This run uses the ASAP7 PDK with modified .lib files. The gates' delay, capacitance and power values were changed, so the results differ from those of the original ASAP7. The other PDK files (.lef, .gds, wire RC) are unchanged.

--- src/rtl/bnn_layer_seq.sv ---
// Sequencer for one fully connected binary layer: streams activation/weight words,
// accumulates XNOR-popcount per neuron, thresholds it and writes one output bit.
module bnn_layer_seq #(
  parameter int WORD_W    = 16,
  parameter int N_WORDS   = 49,
  parameter int N_NEURONS = 32,
  parameter int ACC_W     = 10
) (
  input  logic                                   clk,
  input  logic                                   rst,
  input  logic                                   start,
  output logic                                   busy,
  output logic                                   done,
  output logic                                   rd_en,
  output logic [$clog2(N_WORDS)-1:0]             act_addr,
  output logic [$clog2(N_NEURONS*N_WORDS)-1:0]   wgt_addr,
  input  logic [WORD_W-1:0]                      act_data,
  input  logic [WORD_W-1:0]                      wgt_data,
  output logic [$clog2(N_NEURONS)-1:0]           thr_addr,
  input  logic [ACC_W-1:0]                       thresh,
  output logic                                   out_we,
  output logic [$clog2(N_NEURONS)-1:0]           out_addr,
  output logic                                   out_bit
);

  // state | meaning
  // IDLE  | waiting for start
  // FETCH | issuing one activation/weight read per cycle
  // DRAIN | accumulating the last returned word
  // WRITE | writing the thresholded output bit
  // DONE  | one-cycle completion pulse
  typedef enum logic [2:0] {
    S_IDLE  = 3'd0,
    S_FETCH = 3'd1,
    S_DRAIN = 3'd2,
    S_WRITE = 3'd3,
    S_DONE  = 3'd4
  } state_t;

  localparam int AW = $clog2(N_WORDS);
  localparam int WW = $clog2(N_NEURONS*N_WORDS);
  localparam int NW = $clog2(N_NEURONS);

  state_t            state_q, state_d;
  logic [AW-1:0]     word_idx_q;
  logic [NW-1:0]     neuron_q;
  logic [WW-1:0]     wgt_cnt_q;
  logic [ACC_W-1:0]  acc_q;
  logic [NW-1:0]     out_addr_q;
  logic              out_bit_q;

  logic              word_last;
  logic              neuron_last;
  logic [ACC_W-1:0]  acc_sum;

  function automatic logic [ACC_W-1:0] popcnt(input logic [WORD_W-1:0] v);
    logic [ACC_W-1:0] c;
    c = '0;
    for (int i = 0; i < WORD_W; i++) c = c + ACC_W'(v[i]);
    return c;
  endfunction

  assign word_last   = (word_idx_q == AW'(N_WORDS - 1));
  assign neuron_last = (neuron_q == NW'(N_NEURONS - 1));
  assign acc_sum     = acc_q + popcnt(~(act_data ^ wgt_data));

  always_ff @(posedge clk) begin
    if (rst) state_q <= S_IDLE;
    else     state_q <= state_d;
  end

  always_comb begin
    state_d = state_q;
    case (state_q)
      S_IDLE:  if (start) state_d = S_FETCH;
      S_FETCH: if (word_last) state_d = S_DRAIN;
      S_DRAIN: state_d = S_WRITE;
      S_WRITE: state_d = neuron_last ? S_DONE : S_FETCH;
      S_DONE:  state_d = S_IDLE;
      default: state_d = S_IDLE;
    endcase
  end

  always_ff @(posedge clk) begin
    if (rst) begin
      word_idx_q <= '0;
      neuron_q   <= '0;
      wgt_cnt_q  <= '0;
      acc_q      <= '0;
      out_addr_q <= '0;
      out_bit_q  <= 1'b0;
    end else begin
      case (state_q)
        S_IDLE: begin
          if (start) begin
            word_idx_q <= '0;
            neuron_q   <= '0;
            wgt_cnt_q  <= '0;
          end
        end
        S_FETCH: begin
          // Counters park on the last address so the address outputs hold it after FETCH.
          if (!word_last) begin
            word_idx_q <= word_idx_q + AW'(1);
            wgt_cnt_q  <= wgt_cnt_q + WW'(1);
          end
          acc_q <= (word_idx_q == '0) ? '0 : acc_sum;
        end
        S_DRAIN: begin
          // Result is registered here so out_bit is valid and glitch-free throughout WRITE;
          // thr_addr has been stable since the neuron's first FETCH, so thresh is settled.
          acc_q      <= acc_sum;
          out_addr_q <= neuron_q;
          out_bit_q  <= (acc_sum >= thresh);
        end
        S_WRITE: begin
          if (!neuron_last) begin
            neuron_q   <= neuron_q + NW'(1);
            word_idx_q <= '0;
            wgt_cnt_q  <= wgt_cnt_q + WW'(1);
          end
        end
        default: ;
      endcase
    end
  end

  assign busy     = (state_q != S_IDLE);
  assign done     = (state_q == S_DONE);
  assign rd_en    = (state_q == S_FETCH);
  assign out_we   = (state_q == S_WRITE);
  assign act_addr = word_idx_q;
  assign wgt_addr = wgt_cnt_q;
  assign thr_addr = neuron_q;
  assign out_addr = out_addr_q;
  assign out_bit  = out_bit_q;

endmodule

--- config.mk ---
export PLATFORM = asap7
export DESIGN_NAME = bnn_layer_seq
export DESIGN_NICKNAME = d
export VERILOG_FILES = /design/src/rtl/bnn_layer_seq.sv
export SDC_FILE = /design/constraint.sdc
export NUM_CORES = 1
export LEC_CHECK = 0
export ABC_CLOCK_PERIOD_IN_PS = 1320
export BC_NLDM_LIB_FILES = /design/modified/asap7sc7p5t_AO_RVT_FF_nldm_211120.lib /design/modified/asap7sc7p5t_INVBUF_RVT_FF_nldm_220122.lib /design/modified/asap7sc7p5t_OA_RVT_FF_nldm_211120.lib /design/modified/asap7sc7p5t_SIMPLE_RVT_FF_nldm_211120.lib /design/modified/asap7sc7p5t_SEQ_RVT_FF_nldm_220123.lib
export BUFFER_PORTS_ARGS = -buffer_cell BUFx2_ASAP7_75t_R
export CORE_UTILIZATION = 28
export CORNER = BC
export DETAILED_ROUTE_END_ITERATION = 10
export PLACE_DENSITY = 0.57
export SYNTH_ARGS = -nofsm -noshare
export SYNTH_HDL_FRONTEND = slang
export SYNTH_SLANG_ARGS = --single-unit
--- constraint.sdc ---
# times in ps, capacitances in fF
create_clock -name clk -period 1320 [get_ports clk]
set_clock_uncertainty 20 [all_clocks]
set_input_delay 264 -clock clk [delete_from_list [all_inputs] [get_ports clk]]
set_output_delay 264 -clock clk [all_outputs]
set_load 3 [all_outputs]
--- asap7_excerpts/config.mk ---
# From asap7/config.mk (excerpt)
# The design's config.mk overrides what is set with ?=.
export DONT_USE_CELLS          = *x1p*_ASAP7* *xp*_ASAP7*
export DONT_USE_CELLS          += SDF* ICG*
export PLACE_DENSITY ?= 0.60
export MIN_ROUTING_LAYER       ?= M2
export MIN_CLK_ROUTING_LAYER   ?= M4
export MAX_ROUTING_LAYER       ?= M7
--- asap7_excerpts/tech.lef ---
# From asap7/lef/asap7_tech_1x_201209.lef (excerpt)
LAYER M2
  TYPE ROUTING ;
  DIRECTION HORIZONTAL ;
  WIDTH 0.018 ;
  PITCH 0.045 0.036 ;
END M2
LAYER M3
  TYPE ROUTING ;
  DIRECTION VERTICAL ;
  PITCH 0.036 ;
  WIDTH 0.018 ;
END M3
LAYER M4
  TYPE ROUTING ;
  DIRECTION HORIZONTAL ;
  PITCH 0.048 ;
  WIDTH 0.024 ;
END M4
LAYER M5
  TYPE ROUTING ;
  DIRECTION VERTICAL ;
  PITCH 0.048 ;
  WIDTH 0.024 ;
END M5
LAYER M6
  TYPE ROUTING ;
  DIRECTION HORIZONTAL ;
  PITCH 0.064 ;
  WIDTH 0.032 ;
END M6
LAYER M7
  TYPE ROUTING ;
  DIRECTION VERTICAL ;
  PITCH 0.064 ;
  WIDTH 0.032 ;
  TYPE ROUTING ;
  DIRECTION VERTICAL ;
END M7
# From asap7/lef/asap7sc7p5t_28_R_1x_220121a.lef (excerpt)
SITE asap7sc7p5t
  CLASS CORE ;
  SIZE 0.054 BY 0.270 ;
END asap7sc7p5t
--- asap7_excerpts/setRC.tcl ---
# From asap7/setRC.tcl (excerpt)
# kohm/um and fF/um, for estimates until the routed wires are extracted.
set_layer_rc -layer M2 -resistance 4.62311E-02 -capacitance 1.84542E-01
set_layer_rc -layer M3 -resistance 3.63251E-02 -capacitance 1.53955E-01
set_layer_rc -layer M4 -resistance 2.03083E-02 -capacitance 1.89434E-01
set_layer_rc -layer M5 -resistance 1.93005E-02 -capacitance 1.71593E-01
set_layer_rc -layer M6 -resistance 1.18619E-02 -capacitance 1.76146E-01
set_layer_rc -layer M7 -resistance 1.25311E-02 -capacitance 1.47030E-01
set_wire_rc -signal -resistance 3.23151E-02 -capacitance 1.73323E-01
set_wire_rc -clock -resistance 5.13971E-02 -capacitance 1.44549E-01
--- asap7_excerpts/modified/cells.lib ---
/* modified .lib: these are not the original PDK's values */
/* Excerpt of the modified library that the flow read. Cells: for some kinds of gate, the type with
   the most total area after synthesis (run 1). It also covers part of the worst setup path after
   layout (run 1). Delay tables are given for some arcs of that path, cut to the rows and columns
   near its slews and loads. Of an arc's conditions, only those that set its delay on the path are
   kept. The other tables are samples, cut to their first index points. All files have the units and
   conditions of the first. Everything else is left out. */
/* /design/modified/asap7sc7p5t_AO_RVT_FF_nldm_211120.lib (modified) */
library (asap7sc7p5t_AO_RVT_FF_nldm_211120) {
  delay_model : table_lookup;
  capacitive_load_unit (1,ff);
  leakage_power_unit : "1pW";
  time_unit : "1ps";
  voltage_unit : "1V";
  input_threshold_pct_fall : 50;
  input_threshold_pct_rise : 50;
  nom_voltage : 0.77;
  output_threshold_pct_fall : 50;
  output_threshold_pct_rise : 50;
  slew_lower_threshold_pct_fall : 10;
  slew_lower_threshold_pct_rise : 10;
  slew_upper_threshold_pct_fall : 90;
  slew_upper_threshold_pct_rise : 90;
  lu_table_template (delay_template_7x7_x1) {
    variable_1 : input_net_transition;
    variable_2 : total_output_net_capacitance;
  }
  cell (AO21x1_ASAP7_75t_R) {
    area : 0.08748;
    leakage_power () {
      value : 95.1375;
    }
    pin (Y) {
      direction : output;
      function : "(A1 * A2) + (B)";
      max_capacitance : 46.08;
    }
    pin (A1) {
      direction : input;
      capacitance : 0.632408;
    }
    pin (A2) {
      direction : input;
      capacitance : 0.646856;
    }
    pin (B) {
      direction : input;
      capacitance : 0.647152;
    }
  }
  cell (AO222x2_ASAP7_75t_R) {
    area : 0.17496;
    pin (Y) {
      direction : output;
      function : "(A1 * A2) + (B1 * B2) + (C1 * C2)";
      max_capacitance : 92.16;
      timing () {
        related_pin : "B1";
        timing_sense : positive_unate;
        timing_type : combinational;
        when : "(A1 * !A2 * B2 * C1 * !C2)";
        cell_fall (delay_template_7x7_x1) {
          index_1 ("20, 40, 80");
          index_2 ("1.44, 2.88");
          values ( \
            "53.9444, 59.0674", \
            "61.3589, 66.4801", \
            "73.3179, 78.6547" \
          );
        }
      }
    }
    pin (A1) {
      direction : input;
      capacitance : 0.624249;
    }
    pin (A2) {
      direction : input;
      capacitance : 0.589433;
    }
    pin (B1) {
      direction : input;
      capacitance : 0.620336;
    }
    pin (B2) {
      direction : input;
      capacitance : 0.572996;
    }
    pin (C1) {
      direction : input;
      capacitance : 0.66541;
    }
    pin (C2) {
      direction : input;
      capacitance : 0.62154;
    }
  }
}
/* /design/modified/asap7sc7p5t_INVBUF_RVT_FF_nldm_220122.lib (modified) */
library (asap7sc7p5t_INVBUF_RVT_FF_nldm_211120) {
  lu_table_template (delay_template_7x7_x1) {
    variable_1 : input_net_transition;
    variable_2 : total_output_net_capacitance;
  }
  cell (BUFx2_ASAP7_75t_R) {
    area : 0.0729;
    leakage_power () {
      value : 105.244;
    }
    pin (Y) {
      direction : output;
      function : "A";
      max_capacitance : 92.16;
      timing () {
        related_pin : "A";
        timing_sense : positive_unate;
        timing_type : combinational;
        cell_rise (delay_template_7x7_x1) {
          index_1 ("5, 10");
          index_2 ("1.44, 2.88");
          values ( \
            "21.0461, 24.8391", \
            "23.575, 27.3583" \
          );
        }
      }
    }
    pin (A) {
      direction : input;
      capacitance : 0.588583;
    }
  }
  cell (INVx1_ASAP7_75t_R) {
    area : 0.04374;
    leakage_power () {
      value : 40.7702;
    }
    pin (Y) {
      direction : output;
      function : "!A";
      max_capacitance : 46.08;
      timing () {
        related_pin : "A";
        timing_sense : negative_unate;
        timing_type : combinational;
        cell_rise (delay_template_7x7_x1) {
          index_1 ("20, 40, 80");
          index_2 ("1.44, 2.88");
          values ( \
            "21.1449, 29.416", \
            "28.1567, 39.2365", \
            "38.0461, 52.8156" \
          );
        }
      }
    }
    pin (A) {
      direction : input;
      capacitance : 0.526461;
    }
  }
}
/* /design/modified/asap7sc7p5t_OA_RVT_FF_nldm_211120.lib (modified) */
library (asap7sc7p5t_OA_RVT_FF_nldm_211120) {
  lu_table_template (delay_template_7x7_x1) {
    variable_1 : input_net_transition;
    variable_2 : total_output_net_capacitance;
  }
  cell (OA211x2_ASAP7_75t_R) {
    area : 0.11664;
    leakage_power () {
      value : 194.47;
    }
    pin (Y) {
      direction : output;
      function : "(A1 * B * C) + (A2 * B * C)";
      max_capacitance : 92.16;
      timing () {
        related_pin : "A1";
        timing_sense : positive_unate;
        timing_type : combinational;
        cell_rise (delay_template_7x7_x1) {
          index_1 ("5, 10, 20");
          index_2 ("1.44, 2.88");
          values ( \
            "28.2641, 32.4755", \
            "30.3369, 34.4085", \
            "34.3277, 38.4982" \
          );
        }
      }
    }
    pin (A1) {
      direction : input;
      capacitance : 0.395051;
    }
    pin (A2) {
      direction : input;
      capacitance : 0.416406;
    }
    pin (B) {
      direction : input;
      capacitance : 0.319022;
    }
    pin (C) {
      direction : input;
      capacitance : 0.326501;
    }
  }
}
/* /design/modified/asap7sc7p5t_SIMPLE_RVT_FF_nldm_211120.lib (modified) */
library (asap7sc7p5t_SIMPLE_RVT_FF_nldm_250407) {
  lu_table_template (delay_template_7x7) {
    variable_1 : input_net_transition;
    variable_2 : total_output_net_capacitance;
  }
  power_lut_template (power_template_7x7) {
    variable_1 : input_transition_time;
    variable_2 : total_output_net_capacitance;
  }
  cell (AND2x2_ASAP7_75t_R) {
    area : 0.08748;
    cell_leakage_power : 172.726;
    leakage_power () {
      value : 172.726;
    }
    pin (Y) {
      direction : output;
      function : "(A * B)";
      max_capacitance : 92.16;
      timing () {
        related_pin : "A";
        timing_sense : positive_unate;
        timing_type : combinational;
        cell_rise (delay_template_7x7) {
          index_1 ("5, 10, 20");
          index_2 ("1.44, 2.88, 5.76");
          values ( \
            "22.1363, 25.9267, 32.4652", \
            "23.6138, 27.4006, 33.9305", \
            "26.2507, 30.0576, 36.6068" \
          );
        }
      }
    }
    pin (A) {
      direction : input;
      capacitance : 0.492008;
    }
    pin (B) {
      direction : input;
      capacitance : 0.502;
    }
  }
  cell (FAx1_ASAP7_75t_R) {
    area : 0.20412;
    cell_leakage_power : 193.422;
    leakage_power () {
      value : 193.422;
    }
    pin (CON) {
      direction : output;
      function : "(!A * !B) + (!A * !CI) + (!B * !CI)";
      max_capacitance : 46.08;
      internal_power () {
        related_pin : "CI";
        rise_power (power_template_7x7) {
          index_1 ("5, 10, 20");
          index_2 ("0.72, 1.44, 2.88");
          values ( \
            "0.687831, 0.692568, 0.696058", \
            "0.677709, 0.685137, 0.691553", \
            "0.661782, 0.672616, 0.683127" \
          );
        }
      }
    }
    pin (SN) {
      direction : output;
      function : "(A * B * !CI) + (A * !B * CI) + (!A * B * CI) + (!A * !B * !CI)";
      max_capacitance : 46.08;
      timing () {
        related_pin : "A";
        timing_sense : non_unate;
        timing_type : combinational;
        cell_fall (delay_template_7x7) {
          index_1 ("10, 20, 40");
          index_2 ("0.72, 1.44");
          values ( \
            "31.6207, 41.7974", \
            "34.2059, 44.4853", \
            "38.5615, 49.2473" \
          );
        }
      }
    }
    pin (A) {
      direction : input;
      capacitance : 1.75722;
    }
    pin (B) {
      direction : input;
      capacitance : 1.9281;
    }
    pin (CI) {
      direction : input;
      capacitance : 1.42011;
    }
  }
  cell (NAND2x1_ASAP7_75t_R) {
    area : 0.08748;
    cell_leakage_power : 84.7064;
    leakage_power () {
      value : 84.7064;
    }
    pin (Y) {
      direction : output;
      function : "(!A) + (!B)";
      max_capacitance : 46.08;
      timing () {
        related_pin : "A";
        timing_sense : negative_unate;
        timing_type : combinational;
        cell_rise (delay_template_7x7) {
          index_1 ("5, 10, 20");
          index_2 ("0.72, 1.44, 2.88");
          values ( \
            "12.1753, 15.3188, 21.4294", \
            "14.7485, 17.9109, 24.0631", \
            "19.3021, 23.0647, 29.4595" \
          );
        }
      }
    }
    pin (A) {
      direction : input;
      capacitance : 0.884764;
    }
    pin (B) {
      direction : input;
      capacitance : 0.886051;
    }
  }
  cell (NOR2x1_ASAP7_75t_R) {
    area : 0.08748;
    cell_leakage_power : 92.6633;
    leakage_power () {
      value : 92.6633;
    }
    pin (Y) {
      direction : output;
      function : "(!A * !B)";
      max_capacitance : 46.08;
      timing () {
        related_pin : "A";
        timing_sense : negative_unate;
        timing_type : combinational;
        cell_rise (delay_template_7x7) {
          index_1 ("5, 10");
          index_2 ("0.72, 1.44, 2.88");
          values ( \
            "11.6009, 14.8308, 21.148", \
            "13.6847, 17.0176, 23.3664" \
          );
        }
      }
    }
    pin (A) {
      direction : input;
      capacitance : 0.893341;
    }
    pin (B) {
      direction : input;
      capacitance : 0.905436;
    }
  }
  cell (OR3x1_ASAP7_75t_R) {
    area : 0.08748;
    cell_leakage_power : 91.0084;
    leakage_power () {
      value : 91.0084;
    }
    pin (Y) {
      direction : output;
      function : "(A) + (B) + (C)";
      max_capacitance : 46.08;
    }
    pin (A) {
      direction : input;
      capacitance : 0.490271;
    }
    pin (B) {
      direction : input;
      capacitance : 0.45989;
    }
    pin (C) {
      direction : input;
      capacitance : 0.484701;
    }
  }
  cell (OR4x2_ASAP7_75t_R) {
    area : 0.11664;
    pin (Y) {
      direction : output;
      function : "(A) + (B) + (C) + (D)";
      max_capacitance : 92.16;
      timing () {
        related_pin : "B";
        timing_sense : positive_unate;
        timing_type : combinational;
        cell_fall (delay_template_7x7) {
          index_1 ("5, 10, 20");
          index_2 ("2.88, 5.76");
          values ( \
            "42.4329, 49.1516", \
            "43.6517, 50.3671", \
            "46.3533, 53.0668" \
          );
        }
      }
    }
    pin (A) {
      direction : input;
      capacitance : 0.492715;
    }
    pin (B) {
      direction : input;
      capacitance : 0.460477;
    }
    pin (C) {
      direction : input;
      capacitance : 0.458762;
    }
    pin (D) {
      direction : input;
      capacitance : 0.472286;
    }
  }
  cell (XNOR2x2_ASAP7_75t_R) {
    area : 0.16038;
    cell_leakage_power : 182.151;
    leakage_power () {
      value : 182.151;
    }
    pin (Y) {
      direction : output;
      function : "(A * B) + (!A * !B)";
      max_capacitance : 92.16;
      timing () {
        related_pin : "A";
        timing_sense : negative_unate;
        timing_type : combinational;
        when : "!B";
        cell_fall (delay_template_7x7) {
          index_1 ("10, 20");
          index_2 ("1.44, 2.88");
          values ( \
            "37.2175, 40.928", \
            "40.6561, 44.3503" \
          );
        }
      }
      internal_power () {
        related_pin : "B";
        rise_power (power_template_7x7) {
          index_1 ("5, 10, 20");
          index_2 ("1.44, 2.88, 5.76");
          values ( \
            "1.0122, 1.02817, 1.04173", \
            "1.00253, 1.01754, 1.03193", \
            "0.996664, 1.01198, 1.0265" \
          );
        }
      }
    }
    pin (A) {
      direction : input;
      capacitance : 0.833325;
    }
    pin (B) {
      direction : input;
      capacitance : 0.781042;
    }
  }
}
/* /design/modified/asap7sc7p5t_SEQ_RVT_FF_nldm_220123.lib (modified) */
library (asap7sc7p5t_SEQ_RVT_FF_nldm_220123) {
  lu_table_template (delay_template_7x7) {
    variable_1 : input_net_transition;
    variable_2 : total_output_net_capacitance;
  }
  power_lut_template (passive_power_template_7x1) {
    variable_1 : input_transition_time;
  }
  cell (DFFHQNx1_ASAP7_75t_R) {
    area : 0.2916;
    leakage_power () {
      value : 322.494;
    }
    pin (QN) {
      direction : output;
      function : "IQN";
      max_capacitance : 46.08;
      timing () {
        related_pin : "CLK";
        timing_sense : non_unate;
        timing_type : rising_edge;
        cell_rise (delay_template_7x7) {
          index_1 ("5, 10");
          index_2 ("0.72, 1.44, 2.88");
          values ( \
            "60.0837, 66.0134, 75.7086", \
            "62.8835, 68.7424, 78.4485" \
          );
        }
      }
    }
    pin (CLK) {
      direction : input;
      capacitance : 0.553331;
      internal_power () {
        when : "(!D * !QN)";
        fall_power (passive_power_template_7x1) {
          index_1 ("5, 10");
          values ( \
            "0.715339, 0.709565" \
          );
        }
      }
    }
    pin (D) {
      direction : input;
      capacitance : 0.658631;
    }
    ff (IQN,IQNN) {
      clocked_on : "CLK";
      next_state : "!D";
    }
  }
}
# results with the modified .lib
Cells and area after synthesis (run 1), for the excerpt's cell types:

Cells by type
* DFFHQNx1: number 41, area 11.956 µm²
* XNOR2x2: number 26, area 4.170 µm²
* FAx1: number 12, area 2.449 µm²
* INVx1: number 54, area 2.362 µm²
* AND2x2: number 20, area 1.750 µm²
* OA211x2: number 11, area 1.283 µm²
* NAND2x1: number 13, area 1.137 µm²
* AO21x1: number 12, area 1.050 µm²
* NOR2x1: number 11, area 0.962 µm²
* OR3x1: number 11, area 0.962 µm²
* BUFx2: number 12, area 0.875 µm²
* OR4x2: number 3, area 0.350 µm²
* AO222x2: number 1, area 0.175 µm²
* other types (26): number 105, area 12.276 µm²
* total: number 332, area 41.757 µm²

Cell delays on the worst setup path of the routed design (run 1):

With extracted wires. A load is pins plus wire; the timer also models wire resistance, so a delay can differ from the table's value at that load.

* path type: input -> register
* arrival at the input port: 264.0 ps

Arcs
* BUFx2: pins A to Y, edge in and out rise to rise, wire delay to the input 0.0 ps, input transition 0.1 ps, fanout 1, load capacitance 1.07 fF, cell delay 17.6 ps, arrival at the output 281.6 ps
* XNOR2x2: pins A to Y, edge in and out rise to fall, wire delay to the input 0.1 ps, input transition 10.6 ps, fanout 1, load capacitance 1.97 fF, cell delay 38.7 ps, arrival at the output 320.5 ps
* FAx1: pins B to CON, edge in and out fall to rise, wire delay to the input 0.1 ps, input transition 14.4 ps, fanout 4, load capacitance 2.85 fF, cell delay 32.3 ps, arrival at the output 352.9 ps
* FAx1: pins CON to SN, edge in and out rise to fall, wire delay to the input 0.0 ps, input transition 54.6 ps, fanout 1, load capacitance 0.62 fF, cell delay 16.2 ps, arrival at the output 369.1 ps
* INVx1: pins A to Y, edge in and out fall to rise, wire delay to the input 0.0 ps, input transition 25.8 ps, fanout 1, load capacitance 1.96 fF, cell delay 26.4 ps, arrival at the output 395.6 ps
* FAx1: pins B to CON, edge in and out rise to fall, wire delay to the input 0.1 ps, input transition 33.4 ps, fanout 1, load capacitance 1.96 fF, cell delay 28.3 ps, arrival at the output 423.9 ps
* FAx1: pins CON to SN, edge in and out fall to rise, wire delay to the input 0.0 ps, input transition 36.5 ps, fanout 1, load capacitance 0.59 fF, cell delay 17.0 ps, arrival at the output 441.0 ps
* INVx1: pins A to Y, edge in and out rise to fall, wire delay to the input 0.0 ps, input transition 31.9 ps, fanout 1, load capacitance 1.99 fF, cell delay 25.2 ps, arrival at the output 466.2 ps
* FAx1: pins B to CON, edge in and out fall to rise, wire delay to the input 0.1 ps, input transition 32.1 ps, fanout 1, load capacitance 0.56 fF, cell delay 24.0 ps, arrival at the output 490.4 ps
* FAx1: pins CON to SN, edge in and out rise to fall, wire delay to the input 0.0 ps, input transition 30.6 ps, fanout 1, load capacitance 0.63 fF, cell delay 13.5 ps, arrival at the output 503.9 ps
* INVx1: pins A to Y, edge in and out fall to rise, wire delay to the input 0.1 ps, input transition 24.7 ps, fanout 1, load capacitance 1.88 fF, cell delay 25.5 ps, arrival at the output 529.4 ps
* FAx1: pins A to SN, edge in and out rise to fall, wire delay to the input 0.1 ps, input transition 32.1 ps, fanout 1, load capacitance 0.58 fF, cell delay 34.8 ps, arrival at the output 564.4 ps
* INVx1: pins A to Y, edge in and out fall to rise, wire delay to the input 0.0 ps, input transition 24.2 ps, fanout 1, load capacitance 1.84 fF, cell delay 25.0 ps, arrival at the output 589.4 ps
* FAx1: pins A to CON, edge in and out rise to fall, wire delay to the input 0.1 ps, input transition 31.4 ps, fanout 2, load capacitance 1.76 fF, cell delay 23.0 ps, arrival at the output 612.5 ps
* MAJx2: pins B to Y, edge in and out fall to fall, wire delay to the input 0.2 ps, input transition 32.0 ps, fanout 1, load capacitance 1.08 fF, cell delay 30.7 ps, arrival at the output 643.4 ps
* MAJx2: pins C to Y, edge in and out fall to fall, wire delay to the input 0.1 ps, input transition 9.2 ps, fanout 3, load capacitance 2.13 fF, cell delay 24.4 ps, arrival at the output 667.9 ps
* OR4x2: pins B to Y, edge in and out fall to fall, wire delay to the input 0.2 ps, input transition 13.0 ps, fanout 4, load capacitance 3.28 fF, cell delay 45.3 ps, arrival at the output 713.4 ps
* AO21x2: pins A1 to Y, edge in and out fall to fall, wire delay to the input 0.3 ps, input transition 22.9 ps, fanout 6, load capacitance 3.66 fF, cell delay 43.4 ps, arrival at the output 757.1 ps
* AO222x2: pins B1 to Y, edge in and out fall to fall, wire delay to the input 0.3 ps, input transition 23.2 ps, fanout 1, load capacitance 0.60 fF, cell delay 52.1 ps, arrival at the output 809.5 ps
* AO221x1: pins C to Y, edge in and out fall to fall, wire delay to the input 0.0 ps, input transition 16.0 ps, fanout 1, load capacitance 1.17 fF, cell delay 41.3 ps, arrival at the output 850.8 ps
* AOI21x1: pins A2 to Y, edge in and out fall to rise, wire delay to the input 0.1 ps, input transition 19.3 ps, fanout 1, load capacitance 1.07 fF, cell delay 19.0 ps, arrival at the output 869.9 ps
* AO31x2: pins B to Y, edge in and out rise to rise, wire delay to the input 0.1 ps, input transition 31.4 ps, fanout 1, load capacitance 0.69 fF, cell delay 37.8 ps, arrival at the output 907.7 ps

* data arrival time: 907.8 ps
* required time: 1355.3 ps
* path slack: 447.5 ps

# results with the modified .lib
==> impl_metrics.json, run 1 <==
{
  "drv_slew": 0,
  "setup_viol": 0,
  "timing.final.crit_share": 0.661,
  "grt_pass1_wl_um": 1270,
  "wl_um": 770,
  "drv_cap": 0,
  "ff2ff_path_depth": 18,
  "row_count": 44,
  "ir_drop_mv": 1.37,
  "dieWidth_um": 14.2,
  "ys_ff_latch": 41,
  "rsz0062_at_grt": "false",
  "drc": 0,
  "crit_type": "in -> reg",
  "rr_endpoint": "out_bit",
  "hold_violations": 0,
  "core_um2": 144,
  "cts_setup_buffers": 0,
  "min_period_ps": 872,
  "dp_hpwl_um": 643,
  "grt_overflow": 0,
  "setup_ws_ps": 448,
  "status": "complete, no violations",
  "syn_area_per_cell_um2": 0.126,
  "crit_fanout": 6,
  "power.density_nw_per_um2": 4080,
  "ctsResizeCount": 0,
  "power_leakage_nw": 49.6,
  "syn_nets": 389,
  "gp_congestion": 0.513,
  "layout_common_cells": "BUFx2 (76), INVx1 (54), DFFHQNx1 (41), XNOR2x2 (26), AND2x2 (20)",
  "start_util": 0.289,
  "vias": 2835,
  "die_y_um": 14.2,
  "drt_first_pass_iters": 2,
  "cpPeakStageDelay_ps": 52,
  "io_buffers": 76,
  "preCtsSetupSlack_ps": 361,
  "crit_end": "out_bit",
  "synth.cell_area_um2": 41.8,
  "setup_tns_ps": 0,
  "placed_cell_area_um2": 48.6,
  "syn_inst": 332,
  "slew_headroom": 0.595,
  "ant_nets": 0,
  "area_delta_synth_final_pct": 17.7,
  "grtUsageTotal": 0.0486,
  "vias_per_cell": 5.83,
  "cts_tree": "done",
  "end_kind": "flop",
  "tightest_slew_ps": 130,
  "total_power_mw": 0.201,
  "num_io_pins": 77,
  "clk_pin_slew_worst_paths_ps": 26,
  "die-area_um2": 202,
  "first_global_vias": 2895,
  "arrival_ps": 908,
  "r2r_slack_ps": 586,
  "cts_hold_buf": 0,
  "r2r-start": "acc_q[0]",
  "grt_max_degree": 16,
  "slowest_stage": "AO222x2",
  "min_path_type": "reg -> reg",
  "fin_util": 0.340,
  "synth_seq_area_share": 0.286,
  "yosysUniqueCellTypes": 39,
  "clkSinkCount": 41,
  "num_antenna_cells": 0,
  "cp-startpoint": "act_data[0]",
  "cp_cell_sequence": "BUFx2, XNOR2x2, FAx1, INVx1, FAx1, INVx1, FAx1, INVx1, FAx1, INVx1, FAx1, MAJx2, MAJx2, OR4x2, AO21x2, AO222x2, AO221x1, AOI21x1, AO31x2",
  "wl_per_cell_um": 1.58,
  "clk_path_buf_depth": 2,
  "final_area_um2": 49.1,
  "hold_path_startpoint": "wgt_addr[9]",
  "nFillCells": 692,
  "nets": 456,
  "required_ps": 1355,
  "cts_root_buf": "BUFx4",
  "cts_buffers": 5,
  "cp_common_cell": "FAx1",
  "drive_above_1_share": 0.465,
  "drt_iter0_markers": 41,
  "timing.fmax_ghz": 1.15,
  "ys_warn_count": 1,
  "layout_commonest_cell": "BUFx2",
  "clk_latency_ps": 71,
  "start_kind": "primary input",
  "htreeDepth": 2
}
==> worst max-delay path, delay by kind of cell <==
kind | cells | cell delay [ps]
buffers and inverters | 5 | 120
and+or+nand+nor | 1 | 45
xor gates and xnor gates | 1 | 39
AOI/OAI and AO/OA | 5 | 194
adders and majority gates | 7 | 244
==> logic make-up after synthesis <==
logic type / after synthesis / share of synthesized area
buffers and inverters: 73 / 0.0929
adder cells (fa/ha/maj): 17 / 0.0744
AO/OA/AOI/OAI: 72 / 0.205
XOR/XNOR: 35 / 0.134
flip-flops: 41 / 0.286
AND/OR/NAND/NOR: 94 / 0.207
==> flip-flops by register name, summed over array words and instances (netlist names) <==
register / count
out_addr: 5
out_bit: 1
thr_addr: 5
act_addr: 6
wgt_addr: 11
acc_q: 10
state_q: 3
==> layer usage <==
metal | part of all wire | vias to the layer above | track usage | routed length [um]
M2 | 0.39 | 1472 | 0.101 | 300
M4 | 0.083 | 41 | 0.0211 | 64
M5 | 0.055 | 0 | 0.0197 | 42
M3 | 0.47 | 120 | 0.0955 | 363
M6 | 0 | 0 | 0 | 0
M7 | 0 | - | 0 | 0
M1 | - | 1202 | - | -
==> power by group <==
part / switching, mW / total, mW / internal, mW
Sequential: 0.00275 / 0.0526 / 0.0498
Clock: 0.0152 / 0.0248 / 0.00964
Combinational: 0.0558 / 0.123 / 0.0673
==> cell usage after synthesis <==
library cell / instances / share of area
INVx4: 1 / 0.0021
BUFx3: 2 / 0.0042
OR2x4: 1 / 0.0028
AO211x2: 1 / 0.0056
AO221x1: 2 / 0.0070
AO222x2: 1 / 0.0042
FAx1: 12 / 0.059
OA222x2: 1 / 0.0042
NAND2x2: 1 / 0.0035
AO21x2: 1 / 0.0024
AOI21x1: 9 / 0.025
OR3x4: 2 / 0.0063
MAJx2: 5 / 0.016
OR2x2: 4 / 0.0084
BUFx5: 1 / 0.0028
DFFHQNx1: 41 / 0.29
OAI22x1: 7 / 0.024
AO31x2: 1 / 0.0056
OAI21x1: 10 / 0.028
AND3x1: 18 / 0.038
XOR2x2: 9 / 0.035
AND4x1: 2 / 0.0049
INVx2: 2 / 0.0028
XNOR2x2: 26 / 0.10
NAND2x1: 13 / 0.027
BUFx6f: 1 / 0.0035
AO21x1: 12 / 0.025
NOR2x1: 11 / 0.023
OA21x2: 12 / 0.029
BUFx2: 12 / 0.021
OR5x1: 2 / 0.0056
OA33x2: 1 / 0.0035
AO22x1: 3 / 0.0094
OR4x1: 6 / 0.015
OA211x2: 11 / 0.031
INVx1: 54 / 0.057
AND2x2: 20 / 0.042
OR4x2: 3 / 0.0084
OR3x1: 11 / 0.023
==> cell type report <==
class / instances / area, um2 / area share
repair buffers: 76 / 5.54 / 0.113
clock buffers: 5 / 0.510 / 0.0104
multi-input cells: 218 / 25.9 / 0.528
inverters: 57 / 2.57 / 0.0522
flip-flops and latches: 41 / 12.0 / 0.243
clock inverters: 1 / 0.0729 / 0.00148
well taps: 88 / 2.57 / 0.0522
==> through the flow <==
stage          hold slack (ps)  std cells
5_1_grt                   67.5        486
4_1_cts                   62.8        486
3_5_place_dp              59.8        480
2_1_floorplan             56.4        332
6_report                  62.6        486
3_3_place_gp              59.9        480
==> worst min-delay path by stage <==
stage / slack [ps] / cells after the start / end
finish: 63 / 2 / wgt_addr[9]
global route: 67 / 2 / wgt_addr[4]
CTS: 63 / 2 / wgt_addr[9]
detailed placement: 60 / 2 / wgt_addr[9]
global placement: 60 / 2 / wgt_addr[9]
floorplan: 56 / 2 / wgt_addr[9]
Note: power is estimated with default switching activity, not from simulation.
==> run 2: changes to the inputs <==
--- a/config.mk
+++ b/config.mk
@@ -5,13 +5,14 @@
 export SDC_FILE = /design/constraint.sdc
 export NUM_CORES = 1
 export LEC_CHECK = 0
-export ABC_CLOCK_PERIOD_IN_PS = 1320
+export ABC_AREA = 1
+export ABC_CLOCK_PERIOD_IN_PS = 820
 export BC_NLDM_LIB_FILES = /design/modified/asap7sc7p5t_AO_RVT_FF_nldm_211120.lib /design/modified/asap7sc7p5t_INVBUF_RVT_FF_nldm_220122.lib /design/modified/asap7sc7p5t_OA_RVT_FF_nldm_211120.lib /design/modified/asap7sc7p5t_SIMPLE_RVT_FF_nldm_211120.lib /design/modified/asap7sc7p5t_SEQ_RVT_FF_nldm_220123.lib
 export BUFFER_PORTS_ARGS = -buffer_cell BUFx2_ASAP7_75t_R
 export CORE_UTILIZATION = 28
 export CORNER = BC
 export DETAILED_ROUTE_END_ITERATION = 10
-export PLACE_DENSITY = 0.57
+export PLACE_DENSITY = 0.56
 export SYNTH_ARGS = -nofsm -noshare
 export SYNTH_HDL_FRONTEND = slang
 export SYNTH_SLANG_ARGS = --single-unit
==> constraint.sdc (replaced) <==
# times in ps, capacitances in fF
create_clock -name clk -period 820 [get_ports clk]
set_clock_uncertainty 20 [all_clocks]
set_input_delay 164 -clock clk [delete_from_list [all_inputs] [get_ports clk]]
set_output_delay 164 -clock clk [all_outputs]
set_load 3 [all_outputs]
# results with the modified .lib
==> run 2 against run 1 <==
Clock-buffer cell count is 1 higher. Final area increased by 9.6%. Via count is 9.8% higher. Sequential power grew 63%. Global-route usage up 0.057 points. Worst hold slack got worse by 7.8 ps. Clock power grew to 2.6 times the previous value. First-iteration DRC count decreased by 2.4%. Sequential share of layout area decreased by 2.1 points. Cell count up 15%. Largest power group unchanged. Highest routed layer unchanged.
==> impl_metrics.json, run 2 <==
{
  "grtUsageTotal": 0.0492,
  "nets": 522,
  "holdWs_ps": 54.7,
  "clkSinkCount": 41,
  "area_delta_synth_final_pct": 21.1,
  "yosysUniqueCellTypes": 34,
  "wl_um": 821,
  "htreeDepth": 2,
  "row_count": 46,
  "required_ps": 860,
  "ys.flop_type": "DFFHQNx1",
  "ir_drop_mv": 3.21,
  "cts_setup_buffers": 0,
  "power_leakage_nw": 53.4,
  "num_antenna_cells": 0,
  "arrival_ps": 812,
  "wl_per_cell_um": 1.47,
  "synth_top_area_cell": "DFFHQNx1",
  "setup_ws_ps": 48.1,
  "drt_first_pass_iters": 3,
  "cts_buffers": 5,
  "min_path_type": "reg -> reg",
  "ant_nets": 0,
  "syn_inst": 385,
  "setup_viol": 0,
  "synth.cell_area_um2": 44.5,
  "vias": 3112,
  "end_kind": "flop",
  "synth_seq_area_share": 0.269,
  "syn_nets": 442,
  "layout_commonest_cell": "INVx1",
  "slew_headroom": 0.395,
  "start_util": 0.286,
  "rsz0062_at_grt": "false",
  "timing.final.crit_share": 0.941,
  "crit_fanout": 8,
  "synthTopCellsByCount": "INVx1 (94), DFFHQNx1 (41), NAND2x1 (31), AND3x1 (23)",
  "grt_max_degree": 24,
  "drt_iter0_markers": 40,
  "start_kind": "primary input",
  "power.density_nw_per_um2": 7660,
  "drv_cap": 0,
  "first_global_vias": 3155,
  "syn_area_per_cell_um2": 0.116,
  "synth_most_common_cell": "INVx1",
  "preCtsSetupSlack_ps": -43.8,
  "drv_slew": 0,
  "gp_congestion": 0.521,
  "drive_above_1_share": 0.382,
  "grt_pass1_wl_um": 1350,
  "timing.fmax_ghz": 1.30,
  "tightest_slew_ps": 193,
  "total_power_mw": 0.413,
  "ys_ff_latch": 41,
  "io_buffers": 76,
  "ctsResizeCount": 0,
  "drc": 0,
  "min_period_ps": 772,
  "dp_hpwl_um": 695,
  "clk_latency_ps": 77,
  "crit_type": "in -> reg",
  "hold_violations": 0,
  "vias_per_cell": 5.58,
  "synthArstFlopShare": 0,
  "ys_warn_count": 1,
  "status": "complete, no violations",
  "die-area_um2": 213,
  "dieWidth_um": 14.6,
  "layout_common_cells": "INVx1 (92), BUFx2 (76), DFFHQNx1 (41), NAND2x1 (31), AND3x1 (23)",
  "nFillCells": 766,
  "synth_area_leaders": "DFFHQNx1 (27%), INVx1 (9.2%), NAND2x1 (6.1%)",
  "grt_overflow": 0,
  "die_y_um": 14.6,
  "core_um2": 156,
  "cts_tree": "done",
  "cts_hold_buf": 0,
  "synth_top_area_share": 0.269,
  "cts_root_buf": "BUFx4",
  "clk_pin_slew_worst_paths_ps": 36,
  "num_io_pins": 77,
  "largest_reg_flops": 11,
  "clk_path_buf_depth": 2
}
## run 2: cell type report
cell class,instances,area [um2],area share
multi-input cells,237,27.3,0.507
flip-flops and latches,41,12.0,0.222
repair buffers,82,6.07,0.113
inverters,98,4.49,0.0834
well taps,92,2.68,0.0498
clock buffers,6,0.948,0.0176
clock inverters,2,0.408,0.00758
## run 2: kinds of logic (layout without fill, tap and decap cells)
group,Yosys count,count (layout),synth area share
buf+inv,107,188,0.117
compound gates,74,74,0.177
fa+ha+maj,17,17,0.0698
flops,41,41,0.269
simple gates,117,117,0.262
xor+xnor,29,29,0.105
## run 2: worst max-delay path: stages
cell and delay (ps):
BUFx2 17, XNOR2x2 39, FAx1 51, INVx1 23, FAx1 43, INVx1 25, FAx1 37, INVx1 25
FAx1 37, INVx1 23, FAx1 24, INVx2 17, OA21x2 25, OAI21x1 18, INVx2 12, OAI21x1 10
OAI21x1 26, NAND3x2 55, OAI21x1 17, INVx1 19, OAI21x1 12, NAND2x1 27, NAND3x1 15, NAND2x1 17
OAI21x1 17, INVx3 11
## run 2: metrics by stage
stage,std cells,TNS (ps),instance area (um2),util
after detailed placement,550,-53.7,52.5,0.338
final,558,0,53.9,0.346
after floorplan,385,0,44.5,-
after global placement,550,-41.2,52.5,0.338
after global routing,558,0,53.9,0.346
after CTS,558,0,53.9,0.346
## run 2: worst paths after layout
kind | startpoint | end | slack [ps] | cells past startpoint
worst max-delay path | act_data[2] | out_bit | 48 | 26
worst min-delay path | wgt_addr[10] | wgt_addr[10] | 55 | 1
worst max register to register | acc_q[0] | out_bit | 97 | 25
worst min register to register | wgt_addr[10] | wgt_addr[10] | 55 | 1
## run 2: where the power goes
part | leakage [nW] | switching (mW) | internal, mW
sequential | 14.4 | 0.00436 | 0.0811
combinational | 37.8 | 0.120 | 0.144
clock | 1.21 | 0.0306 | 0.0335
total | 53.4 | 0.154 | 0.258
## run 2: layer usage
layer	routed length, um	GRT usage	vias up
M3	385	0.0960	132
M4	74	0.0249	51
M5	45	0.0214	0
M7	0	0	-
M2	316	0.0984	1604
M1	-	-	1325
M6	0	0	0
==> run 3: changes to the inputs <==
--- a/config.mk
+++ b/config.mk
@@ -11,6 +11,8 @@
 export BUFFER_PORTS_ARGS = -buffer_cell BUFx2_ASAP7_75t_R
 export CORE_UTILIZATION = 28
 export CORNER = BC
+export CTS_BUF_LIST = BUFx8_ASAP7_75t_R BUFx16f_ASAP7_75t_R
+export CTS_CLUSTER_DIAMETER = 8
 export DETAILED_ROUTE_END_ITERATION = 10
 export PLACE_DENSITY = 0.56
 export SYNTH_ARGS = -nofsm -noshare
# results with the modified .lib
==> run 3 against run 2 <==
Clock-buffer cell count is the same. Global-route usage hardly changed. Critical path depth fell by 1. Non-clock buffer count unchanged. First-iteration DRC count down 10%. Setup slack worse by 7.9 ps. Sequential share of layout area down 0.10 points. Via count fell by 0.35%. Sequential power barely moved. Critical path type unchanged. Critical endpoint unchanged. Largest power group unchanged.
==> impl_metrics.json, run 3 (synthesis gave the netlist of run 2 again) <==
{
  "area_delta_synth_final_pct": 21.7,
  "num_io_pins": 77,
  "cts_tree": "done",
  "grt_max_degree": 24,
  "power_leakage_nw": 53.7,
  "layout_commonest_cell": "INVx1",
  "start_kind": "primary input",
  "htreeDepth": 2,
  "drt_iter0_markers": 36,
  "total_power_mw": 0.421,
  "clk_path_buf_depth": 2,
  "m4_usage": 0.0249,
  "cts_buffers": 5,
  "drc": 0,
  "cts_hold_buf": 0,
  "timing.fmax_ghz": 1.28,
  "min_period_ps": 780,
  "start_util": 0.286,
  "drive_above_1_share": 0.382,
  "multi_input_area_um2": 27.3,
  "num_antenna_cells": 0,
  "setup_viol": 0,
  "end_kind": "flop",
  "grt_pass1_wl_um": 1360,
  "holdWs_ps": 52.6,
  "required_ps": 850,
  "nFillCells": 766,
  "row_count": 46,
  "drv_slew": 0,
  "core_um2": 156,
  "dp_hpwl_um": 695,
  "ant_nets": 0,
  "place_inst": 550,
  "vias_per_cell": 5.56,
  "drt_first_pass_iters": 2,
  "drv_cap": 0,
  "grt_overflow": 0,
  "first_global_vias": 3151,
  "clkSinkCount": 41,
  "cts_root_buf": "BUFx8",
  "grt.m3_usage": 0.0966,
  "die-area_um2": 213,
  "status": "complete, no violations",
  "min_path_type": "reg -> reg",
  "rsz0062_at_grt": "false",
  "clk_pin_slew_worst_paths_ps": 24,
  "clk_latency_ps": 65,
  "io_buffers": 76,
  "slew_headroom": 0.396,
  "use_m2": 0.0983,
  "crit_type": "in -> reg",
  "die_y_um": 14.6,
  "seq_area_um2": 12.0,
  "power.density_nw_per_um2": 7790,
  "ir_drop_mv": 2.97,
  "hold_violations": 0,
  "nets": 522,
  "busiest_layer": "M2",
  "arrival_ps": 810,
  "wl_um": 828,
  "vias": 3101,
  "timing.final.crit_share": 0.951,
  "crit_fanout": 4,
  "largest_reg_flops": 11,
  "fin_cells": 558,
  "tightest_slew_ps": 193,
  "wl_per_cell_um": 1.48,
  "dieWidth_um": 14.6,
  "layout_common_cells": "INVx1 (92), BUFx2 (76), DFFHQNx1 (41), NAND2x1 (31), AND3x1 (23)",
  "grtUsageTotal": 0.0494,
  "gp_congestion": 0.521
}
## run 3: layout make-up
cell class	count	area share
Clock buffer	6	0.0221
Timing Repair Buffer	82	0.112
Clock inverter	2	0.00754
Tap cell	92	0.0496
Sequential cell	41	0.221
Multi-Input combinational cell	237	0.505
Inverter	98	0.0830
## run 3: path summary, 6_finish.rpt
| check | startpoint | slack (ps) | depth (start not counted) | to |
|---|---|---|---|---|
| worst min register to register | wgt_addr[10] | 53 | 1 | wgt_addr[10] |
| worst max-delay path | act_data[2] | 40 | 25 | out_bit |
| worst max register to register | acc_q[0] | 102 | 24 | out_bit |
| worst min-delay path | wgt_addr[10] | 53 | 1 | wgt_addr[10] |
## run 3: metal layers
| metal | vias up | wire length (um) |
|---|---|---|
| M7 | - | 0 |
| M6 | 0 | 0 |
| M5 | 0 | 46 |
| M4 | 51 | 77 |
| M3 | 135 | 386 |
| M2 | 1590 | 318 |
| M1 | 1325 | - |
## run 3: timing repair
item / in CTS / in global routing
resized for setup: 0 / 0
setup endpoints to repair: 0 / 1
setup buffers: 0 / 0
## run 3: power breakdown
group | internal [mW] | leakage, nW | switching [mW]
Sequential | 0.0810 | 14.4 | 0.00440
Clock | 0.0409 | 1.51 | 0.0318
Combinational | 0.144 | 37.8 | 0.120
## run 3: stage by stage
stage,setup TNS [ps],area [um2],worst slack [ps],util
after global placement,-41.2,52.5,-35.8,0.338
after detailed placement,-53.7,52.5,-43.8,0.338
after CTS,0,54.1,33.7,0.348
final,0,54.1,40.2,0.348
after floorplan,0,44.5,0.0123,-
after global routing,0,54.1,1.69,0.348
## run 3: worst max-delay path, cell delays in order
cell     delay (ps)
BUFx2            17
XNOR2x2          39
FAx1             51
INVx1            23
FAx1             43
INVx1            25
FAx1             33
INVx1            23
FAx1             41
INVx1            25
FAx1             19
INVx2            19
OA21x2           27
OAI21x1          13
INVx2            15
OAI21x1          15
OAI21x1          33
NAND2x1          17
NAND2x1          31
AOI21x1          27
OR2x4            38
OR3x1            28
NOR2x1           15
OAI21x1          14
INVx3            11
